$ cat src/rtl/rob_pkg.sv
`default_nettype none
// ============================================================================
// Module   : rob_pkg
// Purpose  : Shared definitions for the reorder buffer: default geometry,
//            opcode encodings, tag type and the entry record.
// Ports    : none (package)
// Revision : 1.0  initial release
// ============================================================================
package rob_pkg;

  // Default geometry; rob_param takes its parameter defaults from here.
  localparam int ROB_DEPTH   = 8;
  localparam int ROB_XLEN    = 32;
  localparam int ROB_OPW     = 3;
  localparam int ROB_REGW    = 5;
  localparam int ROB_NUM_CDB = 2;

  // Opcode encodings
  localparam logic [2:0] ALU = 3'b001;
  localparam logic [2:0] LD  = 3'b010;
  localparam logic [2:0] ST  = 3'b011;
  localparam logic [2:0] FP  = 3'b100;

  // Tag: an index into the entry array, sized by the depth.
  typedef logic [$clog2(ROB_DEPTH)-1:0] rob_tag_t;

  // One reorder-buffer slot at the default geometry.
  typedef struct packed {
    logic                valid;
    logic                done;
    logic                exception;
    logic [ROB_OPW-1:0]  opcode;
    logic [ROB_REGW-1:0] rs1;
    logic [ROB_REGW-1:0] rs2;
    logic [ROB_REGW-1:0] rd;
    logic [ROB_XLEN-1:0] value;
  } rob_entry_t;

endpackage
`default_nettype wire

$ cat src/rtl/rob_wrap_ptr.sv
`default_nettype none
// ============================================================================
// Module   : rob_wrap_ptr
// Purpose  : Circular pointer with an extra wrap bit. The low IDXW bits index
//            the buffer; the top bit toggles on every wrap so equal indices
//            with differing wrap bits mean "full".
// Ports    : clock, reset_n (async active-low)
//            i_inc  advance by one
//            i_clr  return to zero (takes priority over i_inc)
//            o_ptr  {wrap, index}
// Revision : 1.0  initial release
// ============================================================================
module rob_wrap_ptr #(
  parameter int IDXW = 3
) (
  input  logic            clock,
  input  logic            reset_n,
  input  logic            i_inc,
  input  logic            i_clr,
  output logic [IDXW:0]   o_ptr
);

  logic [IDXW:0] r_ptr;

  // Depth is a power of two, so plain binary increment wraps the index
  // and toggles the wrap bit at the same time.
  always_ff @(posedge clock or negedge reset_n) begin
    if (!reset_n) begin
      r_ptr <= '0;
    end else if (i_clr) begin
      r_ptr <= '0;
    end else if (i_inc) begin
      r_ptr <= r_ptr + 1'b1;
    end
  end

  assign o_ptr = r_ptr;

endmodule
`default_nettype wire

$ cat src/rtl/rob_param.sv
`default_nettype none
// ============================================================================
// Module   : rob_param
// Purpose  : Parametrised reorder buffer. In-order allocation from dispatch,
//            out-of-order completion from NUM_CDB result buses, in-order
//            retirement over a valid/ready handshake. An exception reaching
//            retirement, or an external flush, empties the buffer.
// Ports    : clock/reset_n        clock, async active-low reset
//            flush                external squash
//            dispatch_*           allocation request, ready and assigned tag
//            cdb_*                per-bus completion (packed, bus 0 in LSBs)
//            retire_*             head entry presentation and handshake
//            exception_flush      one-cycle pulse after an exception retires
//            head/tail/count/full/empty  occupancy status
// Revision : 1.0  initial release
// ============================================================================
module rob_param
  import rob_pkg::*;
#(
  parameter int DEPTH   = ROB_DEPTH,
  parameter int XLEN    = ROB_XLEN,
  parameter int OPW     = ROB_OPW,
  parameter int REGW    = ROB_REGW,
  parameter int NUM_CDB = ROB_NUM_CDB,
  parameter int TW      = $clog2(DEPTH)
) (
  input  logic                    clock,
  input  logic                    reset_n,
  input  logic                    flush,
  input  logic                    dispatch_valid,
  output logic                    dispatch_ready,
  input  logic [OPW-1:0]          dispatch_opcode,
  input  logic [REGW-1:0]         dispatch_rs1,
  input  logic [REGW-1:0]         dispatch_rs2,
  input  logic [REGW-1:0]         dispatch_rd,
  output logic [TW-1:0]           dispatch_tag,
  input  logic [NUM_CDB-1:0]      cdb_valid,
  input  logic [NUM_CDB*TW-1:0]   cdb_tag,
  input  logic [NUM_CDB*XLEN-1:0] cdb_value,
  input  logic [NUM_CDB-1:0]      cdb_exception,
  output logic                    retire_valid,
  input  logic                    retire_ready,
  output logic [TW-1:0]           retire_tag,
  output logic [OPW-1:0]          retire_opcode,
  output logic [REGW-1:0]         retire_rd,
  output logic [XLEN-1:0]         retire_value,
  output logic                    retire_exception,
  output logic                    exception_flush,
  output logic [TW-1:0]           head,
  output logic [TW-1:0]           tail,
  output logic [TW:0]             count,
  output logic                    full,
  output logic                    empty
);

  // Entry record at this instance's geometry.
  typedef struct packed {
    logic            valid;
    logic            done;
    logic            exception;
    logic [OPW-1:0]  opcode;
    logic [REGW-1:0] rs1;
    logic [REGW-1:0] rs2;
    logic [REGW-1:0] rd;
    logic [XLEN-1:0] value;
  } entry_t;

  entry_t          r_ent [DEPTH];
  logic [TW:0]     r_count;
  logic            r_exc_flush;

  logic [TW:0]     w_hptr, w_tptr;
  logic [TW-1:0]   w_hidx, w_tidx;
  entry_t          w_head_ent, w_new_ent;
  logic            w_full, w_empty;
  logic            w_disp_fire, w_ret_fire, w_exc_ret, w_clear;
  logic            w_dup_tag;
  logic [TW-1:0]   w_cdb_tag [NUM_CDB];
  logic [XLEN-1:0] w_cdb_val [NUM_CDB];

  for (genvar gb = 0; gb < NUM_CDB; gb++) begin : g_cdb
    assign w_cdb_tag[gb] = cdb_tag[gb*TW +: TW];
    assign w_cdb_val[gb] = cdb_value[gb*XLEN +: XLEN];
  end

  assign w_hidx     = w_hptr[TW-1:0];
  assign w_tidx     = w_tptr[TW-1:0];
  assign w_head_ent = r_ent[w_hidx];
  assign w_full     = (w_hidx == w_tidx) && (w_hptr[TW] != w_tptr[TW]);
  assign w_empty    = (w_hptr == w_tptr);

  // Ready comes from registered state only: a same-cycle retire does not
  // open a slot for dispatch.
  assign w_disp_fire = dispatch_valid && !w_full && !flush;
  assign retire_valid = w_head_ent.valid && w_head_ent.done && !flush;
  assign w_ret_fire  = retire_valid && retire_ready;
  assign w_exc_ret   = w_ret_fire && w_head_ent.exception;
  assign w_clear     = flush || w_exc_ret;

  rob_wrap_ptr #(.IDXW(TW)) u_head_ptr (
    .clock   (clock),
    .reset_n (reset_n),
    .i_inc   (w_ret_fire),
    .i_clr   (w_clear),
    .o_ptr   (w_hptr)
  );

  rob_wrap_ptr #(.IDXW(TW)) u_tail_ptr (
    .clock   (clock),
    .reset_n (reset_n),
    .i_inc   (w_disp_fire),
    .i_clr   (w_clear),
    .o_ptr   (w_tptr)
  );

  always_comb begin
    w_new_ent           = '0;
    w_new_ent.valid     = 1'b1;
    w_new_ent.opcode    = dispatch_opcode;
    w_new_ent.rs1       = dispatch_rs1;
    w_new_ent.rs2       = dispatch_rs2;
    w_new_ent.rd        = dispatch_rd;
  end

  // Write order inside the edge sets precedence: buses are visited from the
  // highest index down so bus 0 lands last and wins a tag collision; the
  // dispatch write comes after completions so an (illegal) collision with a
  // fresh allocation leaves done=0.
  always_ff @(posedge clock or negedge reset_n) begin
    if (!reset_n) begin
      for (int i = 0; i < DEPTH; i++) r_ent[i] <= '0;
    end else if (w_clear) begin
      for (int i = 0; i < DEPTH; i++) r_ent[i] <= '0;
    end else begin
      for (int b = NUM_CDB - 1; b >= 0; b--) begin
        if (cdb_valid[b] && r_ent[w_cdb_tag[b]].valid) begin
          r_ent[w_cdb_tag[b]].done      <= 1'b1;
          r_ent[w_cdb_tag[b]].value     <= w_cdb_val[b];
          r_ent[w_cdb_tag[b]].exception <= cdb_exception[b];
        end
      end
      if (w_ret_fire)  r_ent[w_hidx].valid <= 1'b0;
      if (w_disp_fire) r_ent[w_tidx]       <= w_new_ent;
    end
  end

  always_ff @(posedge clock or negedge reset_n) begin
    if (!reset_n) begin
      r_count     <= '0;
      r_exc_flush <= 1'b0;
    end else begin
      r_exc_flush <= w_exc_ret;
      if (w_clear) begin
        r_count <= '0;
      end else if (w_disp_fire && !w_ret_fire) begin
        r_count <= r_count + 1'b1;
      end else if (w_ret_fire && !w_disp_fire) begin
        r_count <= r_count - 1'b1;
      end
    end
  end

  // Two buses naming the same tag in one cycle indicates an upstream bug.
  always_comb begin
    w_dup_tag = 1'b0;
    for (int a = 0; a < NUM_CDB; a++) begin
      for (int b = a + 1; b < NUM_CDB; b++) begin
        if (cdb_valid[a] && cdb_valid[b] && (w_cdb_tag[a] == w_cdb_tag[b]))
          w_dup_tag = 1'b1;
      end
    end
  end

  a_no_dup_cdb_tag : assert property (@(posedge clock) disable iff (!reset_n) !w_dup_tag)
    else $error("rob_param: two completion buses carry the same tag");

  assign dispatch_ready   = !w_full;
  assign dispatch_tag     = w_tidx;
  assign retire_tag       = w_hidx;
  assign retire_opcode    = w_head_ent.opcode;
  assign retire_rd        = w_head_ent.rd;
  assign retire_value     = w_head_ent.value;
  assign retire_exception = w_head_ent.exception;
  assign exception_flush  = r_exc_flush;
  assign head             = w_hidx;
  assign tail             = w_tidx;
  assign count            = r_count;
  assign full             = w_full;
  assign empty            = w_empty;

endmodule
`default_nettype wire

$ cat config.mk
export PLATFORM = ihp-sg13g2
export DESIGN_NAME = rob_param
export DESIGN_NICKNAME = d
export VERILOG_FILES = /design/src/rtl/rob_pkg.sv /design/src/rtl/rob_wrap_ptr.sv /design/src/rtl/rob_param.sv
export SDC_FILE = /design/constraint.sdc
export NUM_CORES = 1
export LEC_CHECK = 0
export BUFFER_PORTS_ARGS = -buffer_cell sg13g2_buf_4
export CORE_MARGIN = 20
export CORE_UTILIZATION = 45
export CTS_CLUSTER_DIAMETER = 200
export CTS_CLUSTER_SIZE = 8
export DETAILED_ROUTE_END_ITERATION = 10
export PLACE_DENSITY_LB_ADDON = 0.05
export REMOVE_ABC_BUFFERS = 1
export SLEW_MARGIN = 5
export SYNTH_ARGS = -nofsm -noshare
export SYNTH_HDL_FRONTEND = slang
export SYNTH_HIERARCHICAL = 1
export SYNTH_SLANG_ARGS = --single-unit
$ cat constraint.sdc
create_clock -name clock -period 2.1 [get_ports clock]
set_clock_uncertainty 0.2 [all_clocks]
set_input_delay 0.105 -clock clock [delete_from_list [all_inputs] [get_ports clock]]
set_output_delay 0.105 -clock clock [all_outputs]
set_load 0.02 [all_outputs]
==> summary.md, run 1 <==
| Metric | Value |
|---|---|
| TritonCTS clock tree | built |
| Buffers & Inverters on Critical Path | 5 |
| Die span in y | roughly 340 um |
| Drt pass-1 iters | 6 |
| Tot Pwr | ~16,000 uW |
| Total track usage | 0.123 |
| Max frequency | between 500 and 600 MHz |
| Top-area cell type share of the netlist area | 0.428 |
| CP max FO | 8 |
| Number of warning messages in the yosys log | 5 |
| First-pass GRT wire length | around 160 mm |
| Mux contribution to synthesized area | 0.0938 |
| Lkg Pwr | approximately 3.0 uW |
| Measured slew at the worst slew-check pin | 0.493 ns |
| DRT iter0 DRCs | around 1,300 |
| Util after Layout | 0.519 |
| WP data required | 1.79 ns |
| Final hold vios | 0 |
| Area grow syn2layout | 14.2% |
| Mean Syn Cell Area | approximately 17 um^2 |
| Largest net degree at the start of global routing | 9 |
| Clock sink total | ~360 |
| Post-Syn Area | just over 0.04 mm^2 |
| Crit path launch type | flop |
| Ports | about 160 |
| Slowest CP cell | buf_1 |
| DRC viols | 0 |
| Gate Count Post-Synth | roughly 2,400 |
| Worst min-delay path class | in -> reg |
| Unique masters post-synth | 37 |
| Die ar. | roughly 0.12 mm^2 |
| Port bufs | approximately 150 |
| Final worst setup slack | approximately 0.11 ns |
| H-tree levels | 3 |
| Clock tree buffer depth | 3 |
| Area share of xor/xnor cells in the synthesized design | 0.00497 |
| Via-per-instance ratio | 7.06 |
| Slew headroom | 0.803 |
| Top-count cell post-synth | nor2_1 |
| Max cap viols | 0 |
| HPWL Detailed | 84.9 mm |
| Share of layout cells above drive strength 1 | 0.226 |
| Register Area | 0.0175 mm^2 |
| CORE AREA | approximately 0.090 mm^2 |
| # Taps | 0 |
| Critical path type | reg -> out |
| Post-synthesis compound-gate area fraction | 0.0920 |
| Max VDD drop | 10.9 mV |
| CP Capture Type | output port |
| Crit-path max cell delay | roughly 0.21 ns |
| Post-route minimum period | 1.99 ns |
| Routed vias | a little under 20,000 |
| Initial antenna violation count | 0 |
| P per Cell Area | roughly 350 mW/mm^2 |
| WL/cell | roughly 40 um |
| Most area-hungry cell type in the Yosys netlist | dfrbpq_1 |
| Clock buffer count from CTS | 54 |
| Period utilization | 0.947 |
| Worst-path clk slew | ~0.02 ns |
| Outcome | finished, final reports clean |
| Largest family of logic cells by synthesized area | simple AND/OR/NAND/NOR gates |
| Ant diodes | 0 |
| Total Routed Length | between 100 and 150 mm |
| Clock Latency Late Sink | 0.29 ns |
| Synth top area cells | dfrbpq_1 (43%), nor3_2 (9.3%), mux2_1 (9.1%) |
| Fillers | between 5,000 and 6,000 |
| CP top delay family | buffers and inverters |
| Multi-input gate area | approximately 0.019 mm^2 |
| Setup violators final | 0 |
| Top cells by count, synth | nor2_1 (488), dfrbpq_1 (357), nor3_2 (232) |
| Max-fanout violation count | 0 |
| Initial Util | 0.455 |
| Worst-path cell chain | buf_8 > buf_1 > nand2_1 > nor2_1 > buf_4 > buf_1 > a22oi_1 > nand4_1 > buf_4 |
| Routability cong. | slightly above 0.5 |
| # rows | just under 80 |
| Sequential area share after synthesis | 0.428 |
| FF+latch count, synth | between 300 and 400 |
| Routed Antenna Nets | 0 |
| Worst EP arrival | approximately 1.7 ns |
| Vias in the first global route | 20,200 |
| Area share of and/or/nand/nor cells after synthesis | 0.264 |
| Ys flop type | dfrbpq_1 |
| Fin. max-slew vios | 0 |
| Final Net Count | a little under 3,000 |
| Remaining global-route overflow | 0 |
| Pre-CTS setup slack | -0.0370 ns |
| CTS root buf | buf_16 |
| Die X | ~340 um |
what timing repair did:
action / in CTS / in global routing
hold endpoints to repair: 332 / 0
setup buffers: 0 / 4
endpoints found under the setup margin: 39 / 95
hold buffers: 75 / 0
pin swaps: 4 / 10
resized for setup: 14 / 29
registers in the layout (all words and copies together) (netlist names):
name / cells
count: 4
exception_flush: 1
r_ent: 344
u_head_ptr/o_ptr: 4
u_tail_ptr/o_ptr: 4
layout make-up:
cell class | count | share of cell area
inverter | 55 | 0.00653
clock buffer | 58 | 0.0559
sequential | 357 | 0.375
timing repair buffer | 659 | 0.163
multi-input combinational | 1659 | 0.400
tightest hold or removal path: cells and delay by family:
family	cells	cell delay [ns]
AND/OR/NAND/NOR	4	0.34
buffers and inverters	1	0.09
where the power goes:
part           total [uW]  internal (uW)  switching [uW]
registers            9270           9250            17.5
clock network        6140           3980            2160
logic                 889            343             546
total               16300          13600            2720
placed cells by master (no fill, tap or decap), types with 53 or more instances in the layout:
cell and n:
a21oi_1 78, nor3_1 77, buf_4 195, a221oi_1 68, buf_16 57, dfrbpq_1 352, nor3_2 235, buf_1 274
dlygate4sd3_1 75, nor2_1 487, nand2_1 138, buf_2 79, mux2_1 206, nand4_1 53, a22oi_1 168
cells by family after synthesis:
| group | after synthesis |
|---|---|
| AND/OR/NAND/NOR | 1100 |
| buffers and inverters | 393 |
| flip-flops | 357 |
| AO/OA/AOI/OAI | 336 |
| multiplexers | 209 |
| XOR/XNOR | 14 |
routing by layer:
layer,part of all wire,wire length (um),global-route usage
Metal3,0.47,52500,0.209
Metal4,0.034,3840,0.00127
Metal2,0.50,56100,0.290
Metal5,0.0010,117,0
path summary, 6_finish.rpt:
check | cells past startpoint | slack, ns | to | startpoint
worst max-delay path | 9 | 0.11 | retire_value[0] | u_head_ptr/o_ptr[2]
worst min-delay path | 5 | 0.08 | r_ent[275] | cdb_tag[0]
worst max register to register | 9 | 0.13 | r_ent[376] | u_head_ptr/o_ptr[0]
worst min register to register | 2 | 0.10 | r_ent[407] | r_ent[407]
max in group asynchronous | 5 | 0.76 | r_ent[51] | reset_n
min in group asynchronous | 3 | 0.36 | r_ent[114] | reset_n
through the flow:
stage | hold WS (ns) | TNS (ns) | instance area [um^2] | cells
global placement | 0.0822 | 0 | 42700 | 2651
finish | 0.0813 | 0 | 46700 | 2788
floorplan | 0.00201 | -290.40 | 36400 | 2071
detailed placement | 0.0873 | -0.204 | 42700 | 2651
CTS | 0.0228 | 0 | 46500 | 2784
global route | 0.0410 | -0.0321 | 46700 | 2788
Power figures use the tool's default switching activity.
==> run 2, diff against run 1 <==
Settings changed: CORE_UTILIZATION 45 to 61.
==> run 2 against run 1 <==
Against the previous run: the flow now finishes with violations (setup timing); critical path depth stayed put; setup slack got worse by 0.12 ns; via count is 4.2% higher; register-to-register slack got worse by 0.14 ns; core utilization rose by 19 points; final cell count is 0.90% higher; worst hold slack lost 0.020 ns; sequential share of layout area fell by 0.050 points; clock power fell by 7.0%; maximum frequency shrank 5.6%; combinational power is 0.8% lower; critical endpoint is now r_ent[226]; largest power group unchanged.
==> summary.md, run 2 (same netlist as run 1, synthesis figures left out) <==
| Metric | Value |
|---|---|
| HPWL Detailed | 78.5 mm (-7.6%) |
| Worst EP arrival | 2.11 ns (+0.43 ns) |
| Total track usage | 0.150 (+0.0268) |
| CTS root buf | buf_8 |
| Final hold vios | 0 (unchanged) |
| Worst Hold Path Cells | 4 (-1) |
| Via-per-instance ratio | 7.28 (+3.3%) |
| TritonCTS clock tree | built |
| Crit-path max cell delay | 0.34 ns (+0.13 ns) |
| Ports | 159 (unchanged) |
| Outcome | complete, but fails checks |
| Post-route minimum period | 2.11 ns (+0.119 ns) |
| Die X | 299 um (-12%) |
| Fin. max-slew vios | 0 (unchanged) |
| WP data required | 2.10 ns (+0.31 ns) |
| RSZ-0062 raised after global routing | yes |
| DRC viols | 0 (unchanged) |
| Total negative slack | -0.0324 ns (-0.0324 ns) |
| Ant diodes | 0 (unchanged) |
| DRT iter0 DRCs | 1,571 (+19%) |
| Fillers | 2,934 (-42%) |
| Crit path launch type | flop |
| Initial antenna violation count | 0 (unchanged) |
| CP top delay family | compound AO/OA/AOI/OAI gates |
| WL/cell | 37.4 um (-7.4%) |
| Largest register FFs | 344 (unchanged) |
| Initial Util | 0.624 (+0.169) |
| Slew headroom | 0.737 (-0.0660) |
| Period utilization | 1.00 (+0.0566) |
| Max frequency | 474 MHz (-5.6%) |
| Vias in the first global route | 20,000 (-1.0%) |
| Worst-path cell chain | buf_1 > mux2_1 > a22oi_1 > a21o_1 > a22oi_1 > buf_2 > or3_2 > buf_2 > nor3_2 |
| Die span in y | 299 um (-12%) |
| Most common library cell in the layout ignoring fill and taps | nor2_1 |
| Worst min-delay path class | in -> reg |
| Pre-CTS setup slack | -0.0383 ns (-0.00124 ns) |
| CP Capture Type | flop |
| Port bufs | 148 (unchanged) |
| Lkg Pwr | 1.52 uW (-49%) |
| CP max FO | 8 (unchanged) |
| Clock Latency Late Sink | 0.33 ns (+0.04 ns) |
| Most frequent cells in the layout | nor2_1 (488), dfrbpq_1 (354), buf_1 (319), nor3_2 (235), mux2_1 (206) |
| H-tree levels | 3 (unchanged) |
| Largest net degree at the start of global routing | 9 (unchanged) |
| Hold slack | 0.0612 ns (-0.0200 ns) |
| Critical path type | reg -> reg |
| P per Cell Area | 339 mW/mm^2 (-2.9%) |
| Total Routed Length | 105 mm (-6.5%) |
| # rows | 67 (-15%) |
| R2R cell count | 9 (unchanged) |
| CORE AREA | 0.0655 mm^2 (-27%) |
| Clock buffer count from CTS | 54 (unchanged) |
| Clock tree buffer depth | 3 (unchanged) |
| Routability cong. | 0.511 (about the same) |
| # Taps | 0 (unchanged) |
| Final worst setup slack | -0.00776 ns (-0.119 ns) |
| Wire length on Metal4 | 8.54 mm (+120%) |
| Wl on Metal2 | 51.2 mm (-8.7%) |
| Buffers & Inverters on Critical Path | 3 (-2) |
| Setup violators final | 7 (+7) |
| Remaining global-route overflow | 0 (unchanged) |
| Max VDD drop | 6.47 mV (-41%) |
| Worst-path clk slew | 0.03 ns (about the same) |
| Die ar. | 0.0893 mm^2 (-23%) |
| Top reg by flops | r_ent |
| Share of layout cells above drive strength 1 | 0.215 (-0.0109) |
| Area grow syn2layout | 14.3% |
| Routed vias | 20,500 (+4.2%) |
| Failing checks | setup timing |
| Drt pass-1 iters | 5 (-1) |
| Max-fanout violation count | 0 (unchanged) |
| Routed Antenna Nets | 0 (unchanged) |
| Final Net Count | 2,908 (+0.87%) |
| Clock sink total | 357 (unchanged) |
| Max cap viols | 0 (unchanged) |
| First-pass GRT wire length | 156 mm (-5.0%) |
| Worst path depth | 9 (unchanged) |
| Measured slew at the worst slew-check pin | 0.659 ns (+0.165 ns) |
| Routed wl Metal3 | 45.4 mm (-13%) |
| Slowest CP cell | or3_2 |
[run 2: changes by cell type in the layout (fill, tap and decap cells not counted), moves of 2 or more]
cell           previous run  this run
buf_8                    37        44
buf_1                   274       319
dfrbpq_2                  5         3
buf_2                    79        57
dfrbpq_1                352       354
buf_16                   57        52
dlygate4sd3_1            75        77
buf_4                   195       193
[run 2: what timing repair did]
action,4_1_cts,5_1_grt
hold buffers,77,0
setup buffers,2,22
gates resized for setup,28,28
pin swaps,2,16
setup endpoints to repair,130,247
hold endpoints to repair,333,0
[run 2: worst reg2reg max path, stage by stage, from the launching register on]
cell and delay, ns:
dfrbpq_2 0.24, buf_1 0.10, mux2_1 0.16, a22oi_1 0.18
a21o_1 0.18, a22oi_1 0.14, buf_2 0.16, or3_2 0.34
buf_2 0.18, nor3_2 0.10
[run 2: final cells by class]
type	count	area, um^2	area share
Clock buffer	58	2410	0.0516
Inverter	55	305	0.00652
Multi-Input combinational cell	1659	18600	0.399
Sequential cell	357	17500	0.374
Timing Repair Buffer	684	7870	0.169
[run 2: report_power, final]
part / internal [uW] / switching, uW / total [uW]
logic: 348 / 533 / 882
registers: 9250 / 16.6 / 9270
clock network: 3650 / 2060 / 5710
[run 2: final timing paths]
check	start	endpoint	slack [ns]
worst max-delay path	u_head_ptr/o_ptr[0]	r_ent[226]	-0.008
min in group asynchronous	reset_n	r_ent[22]	0.19
worst min register to register	r_ent[141]	r_ent[141]	0.09
worst max register to register	u_head_ptr/o_ptr[0]	r_ent[226]	-0.008
worst min-delay path	cdb_tag[2]	r_ent[128]	0.06
max in group asynchronous	reset_n	r_ent[135]	0.81
[run 2: per-layer routing]
| layer | share of wire | global-route usage |
|---|---|---|
| Metal4 | 0.081 | 0.0146 |
| Metal2 | 0.49 | 0.371 |
| Metal5 | 0.00040 | 0 |
| Metal3 | 0.43 | 0.231 |
[run 2: through the flow]
step           instance area [um^2]  cells  power, uW   util
2_1_floorplan                 36400   2071       9560      -
3_3_place_gp                  42500   2653      10100  0.649
3_5_place_dp                  42500   2654      10100  0.649
4_1_cts                       46300   2791      15800  0.706
5_1_grt                       46700   2813      16100  0.713
6_report                      46700   2813      15900  0.713
==> run 3, diff against run 2 <==
Settings changed: CORE_ASPECT_RATIO set to 1.2.
==> run 3 against run 2 <==
Against the previous run: the flow now finishes without violations; worst hold slack lost 0.028 ns; critical path depth unchanged; largest cell class unchanged; sequential share of layout area is 0.25 points higher; combinational power fell by 3.6%; setup slack better by 0.11 ns; critical endpoint is now r_ent[117]; maximum frequency up 5.3%; sequential cell count did not move; first-iteration DRC count grew 4.9%.
==> summary.md, run 3 (same netlist as run 1, synthesis figures left out) <==
| Metric | Value |
|---|---|
| Max cap viols | 0 (unchanged) |
| Final Net Count | 2,874 (-1.2%) |
| HPWL Detailed | 77.8 mm (-0.84%) |
| Largest register FFs | 344 (unchanged) |
| Clock tree buffer depth | 3 (unchanged) |
| Clock Latency Late Sink | 0.28 ns (-0.05 ns) |
| Slew headroom | 0.812 (+0.0748) |
| Remaining global-route overflow | 0 (unchanged) |
| Largest net degree at the start of global routing | 9 (unchanged) |
| DRC viols | 0 (unchanged) |
| Routed vias | 20,100 (-2.1%) |
| Top reg by flops | r_ent |
| Initial antenna violation count | 0 (unchanged) |
| Initial Util | 0.619 (-0.00506) |
| H-tree levels | 3 (unchanged) |
| Max VDD drop | 7.30 mV (+13%) |
| Lkg Pwr | 1.56 uW (+3.0%) |
| Total negative slack | 0 ns (+0.0324 ns) |
| Final hold vios | 0 (unchanged) |
| CTS root buf | buf_16 |
| Fillers | 3,015 (+2.8%) |
| Vias in the first global route | 19,900 (-0.17%) |
| Worst min-delay path class | in -> reg |
| Util after Layout | 0.702 (-0.0107) |
| Most common library cell in the layout ignoring fill and taps | nor2_1 |
| Multi-input gate area | 0.0186 mm^2 (about the same) |
| Clock sink total | 357 (unchanged) |
| Register Area | 0.0175 mm^2 (about the same) |
| Measured slew at the worst slew-check pin | 0.471 ns (-0.188 ns) |
| CP Capture Type | flop |
| Drt pass-1 iters | 5 (unchanged) |
| WL/cell | 36.8 um (-1.7%) |
| Fin. max-slew vios | 0 (unchanged) |
| Die ar. | 0.0894 mm^2 (about the same) |
| Routability cong. | 0.535 (+4.8%) |
| Via-per-instance ratio | 7.22 (-0.95%) |
| Routed Antenna Nets | 0 (unchanged) |
| Worst-path clk slew | 0.03 ns (about the same) |
| Hold slack | 0.0331 ns (-0.0281 ns) |
| Worst EP arrival | 1.96 ns (-0.15 ns) |
| Setup violators final | 0 (-7) |
| Ports | 159 (unchanged) |
| Critical path type | in -> reg |
| Area grow syn2layout | 13.5% |
| First-pass GRT wire length | 153 mm (-1.6%) |
| Total track usage | 0.148 (-0.00248) |
| P per Cell Area | 349 mW/mm^2 (+2.9%) |
| Post-route minimum period | 2.00 ns (-0.105 ns) |
| CORE AREA | 0.0661 mm^2 (+0.82%) |
| DRT iter0 DRCs | 1,648 (+4.9%) |
| Share of layout cells above drive strength 1 | 0.218 (+0.00228) |
| Period utilization | 0.954 (-0.0501) |
| Crit path launch type | input pin |
| TritonCTS clock tree | built |
| Max-fanout violation count | 0 (unchanged) |
| CP max FO | 8 (unchanged) |
| Port bufs | 148 (unchanged) |
| Die span in y | 324 um (+8.3%) |
| # Taps | 0 (unchanged) |
| Ant diodes | 0 (unchanged) |
| # rows | 74 (+10%) |
| Outcome | finished, final reports clean |
| Total Routed Length | 102 mm (-2.8%) |
| Most frequent cells in the layout | nor2_1 (487), dfrbpq_1 (356), buf_1 (283), nor3_2 (234), mux2_1 (206) |
| Clock buffer count from CTS | 54 (unchanged) |
| WP data required | 2.06 ns (-0.04 ns) |
| Max frequency | 499 MHz (+5.3%) |
| Die X | 276 um (-7.5%) |
## run 3: through the flow
step / total power [uW] / instances / cell area [um^2] / setup slack, ns
global placement: 10100 / 2637 / 42400 / 0.0654
CTS: 16200 / 2771 / 46300 / 0.000508
detailed placement: 10100 / 2637 / 42400 / -0.00412
global route: 16500 / 2779 / 46400 / -0.00414
finish: 16200 / 2779 / 46400 / 0.0975
floorplan: 9560 / 2071 / 36400 / -1.73
## run 3: critical path: stages
cell and delay, ns:
dlygate4sd3_1 0.36, buf_4 0.10, nand2b_1 0.20, nor4_1 0.31
buf_2 0.24, buf_1 0.27, mux2_1 0.22, nor2_1 0.09
nor3_2 0.06
## run 3: path summary, 6_finish.rpt
check / startpoint / end / slack, ns / depth (start not counted)
max reg2reg: u_head_ptr/o_ptr[2] / r_ent[332] / 0.12 / 10
max in group asynchronous: reset_n / r_ent[233] / 0.74 / 5
min reg2reg: r_ent[85] / r_ent[85] / 0.10 / 2
max: cdb_tag[4] / r_ent[117] / 0.1 / 9
min in group asynchronous: reset_n / r_ent[407] / 0.38 / 3
min: cdb_tag[3] / r_ent[316] / 0.03 / 5
## run 3: routing by layer
| layer | wire, um | vias up | GRT usage |
|---|---|---|---|
| Metal2 | 50600 | 9636 | 0.378 |
| Metal1 | - | 9416 | - |
| Metal3 | 43300 | 979 | 0.221 |
| Metal4 | 8100 | 22 | 0.00990 |
| Metal5 | 253 | - | 0.000268 |
## run 3: timing repair
item,CTS,global route
endpoints found under the setup margin,26,217
hold endpoints to repair,335,0
pin swaps,0,8
setup buffers,0,8
gates resized for setup,2,26
hold buffers,76,0
## run 3: layout make-up
class                           instances  share of cell area
Sequential cell                       357               0.377
Inverter                               55             0.00665
Multi-Input combinational cell       1659               0.402
Clock buffer                           58              0.0562
Timing Repair Buffer                  650               0.159
## run 3: report_power, final
part	switching, uW	internal, uW
logic	518	331
clock network	2090	3980
registers	19.2	9250
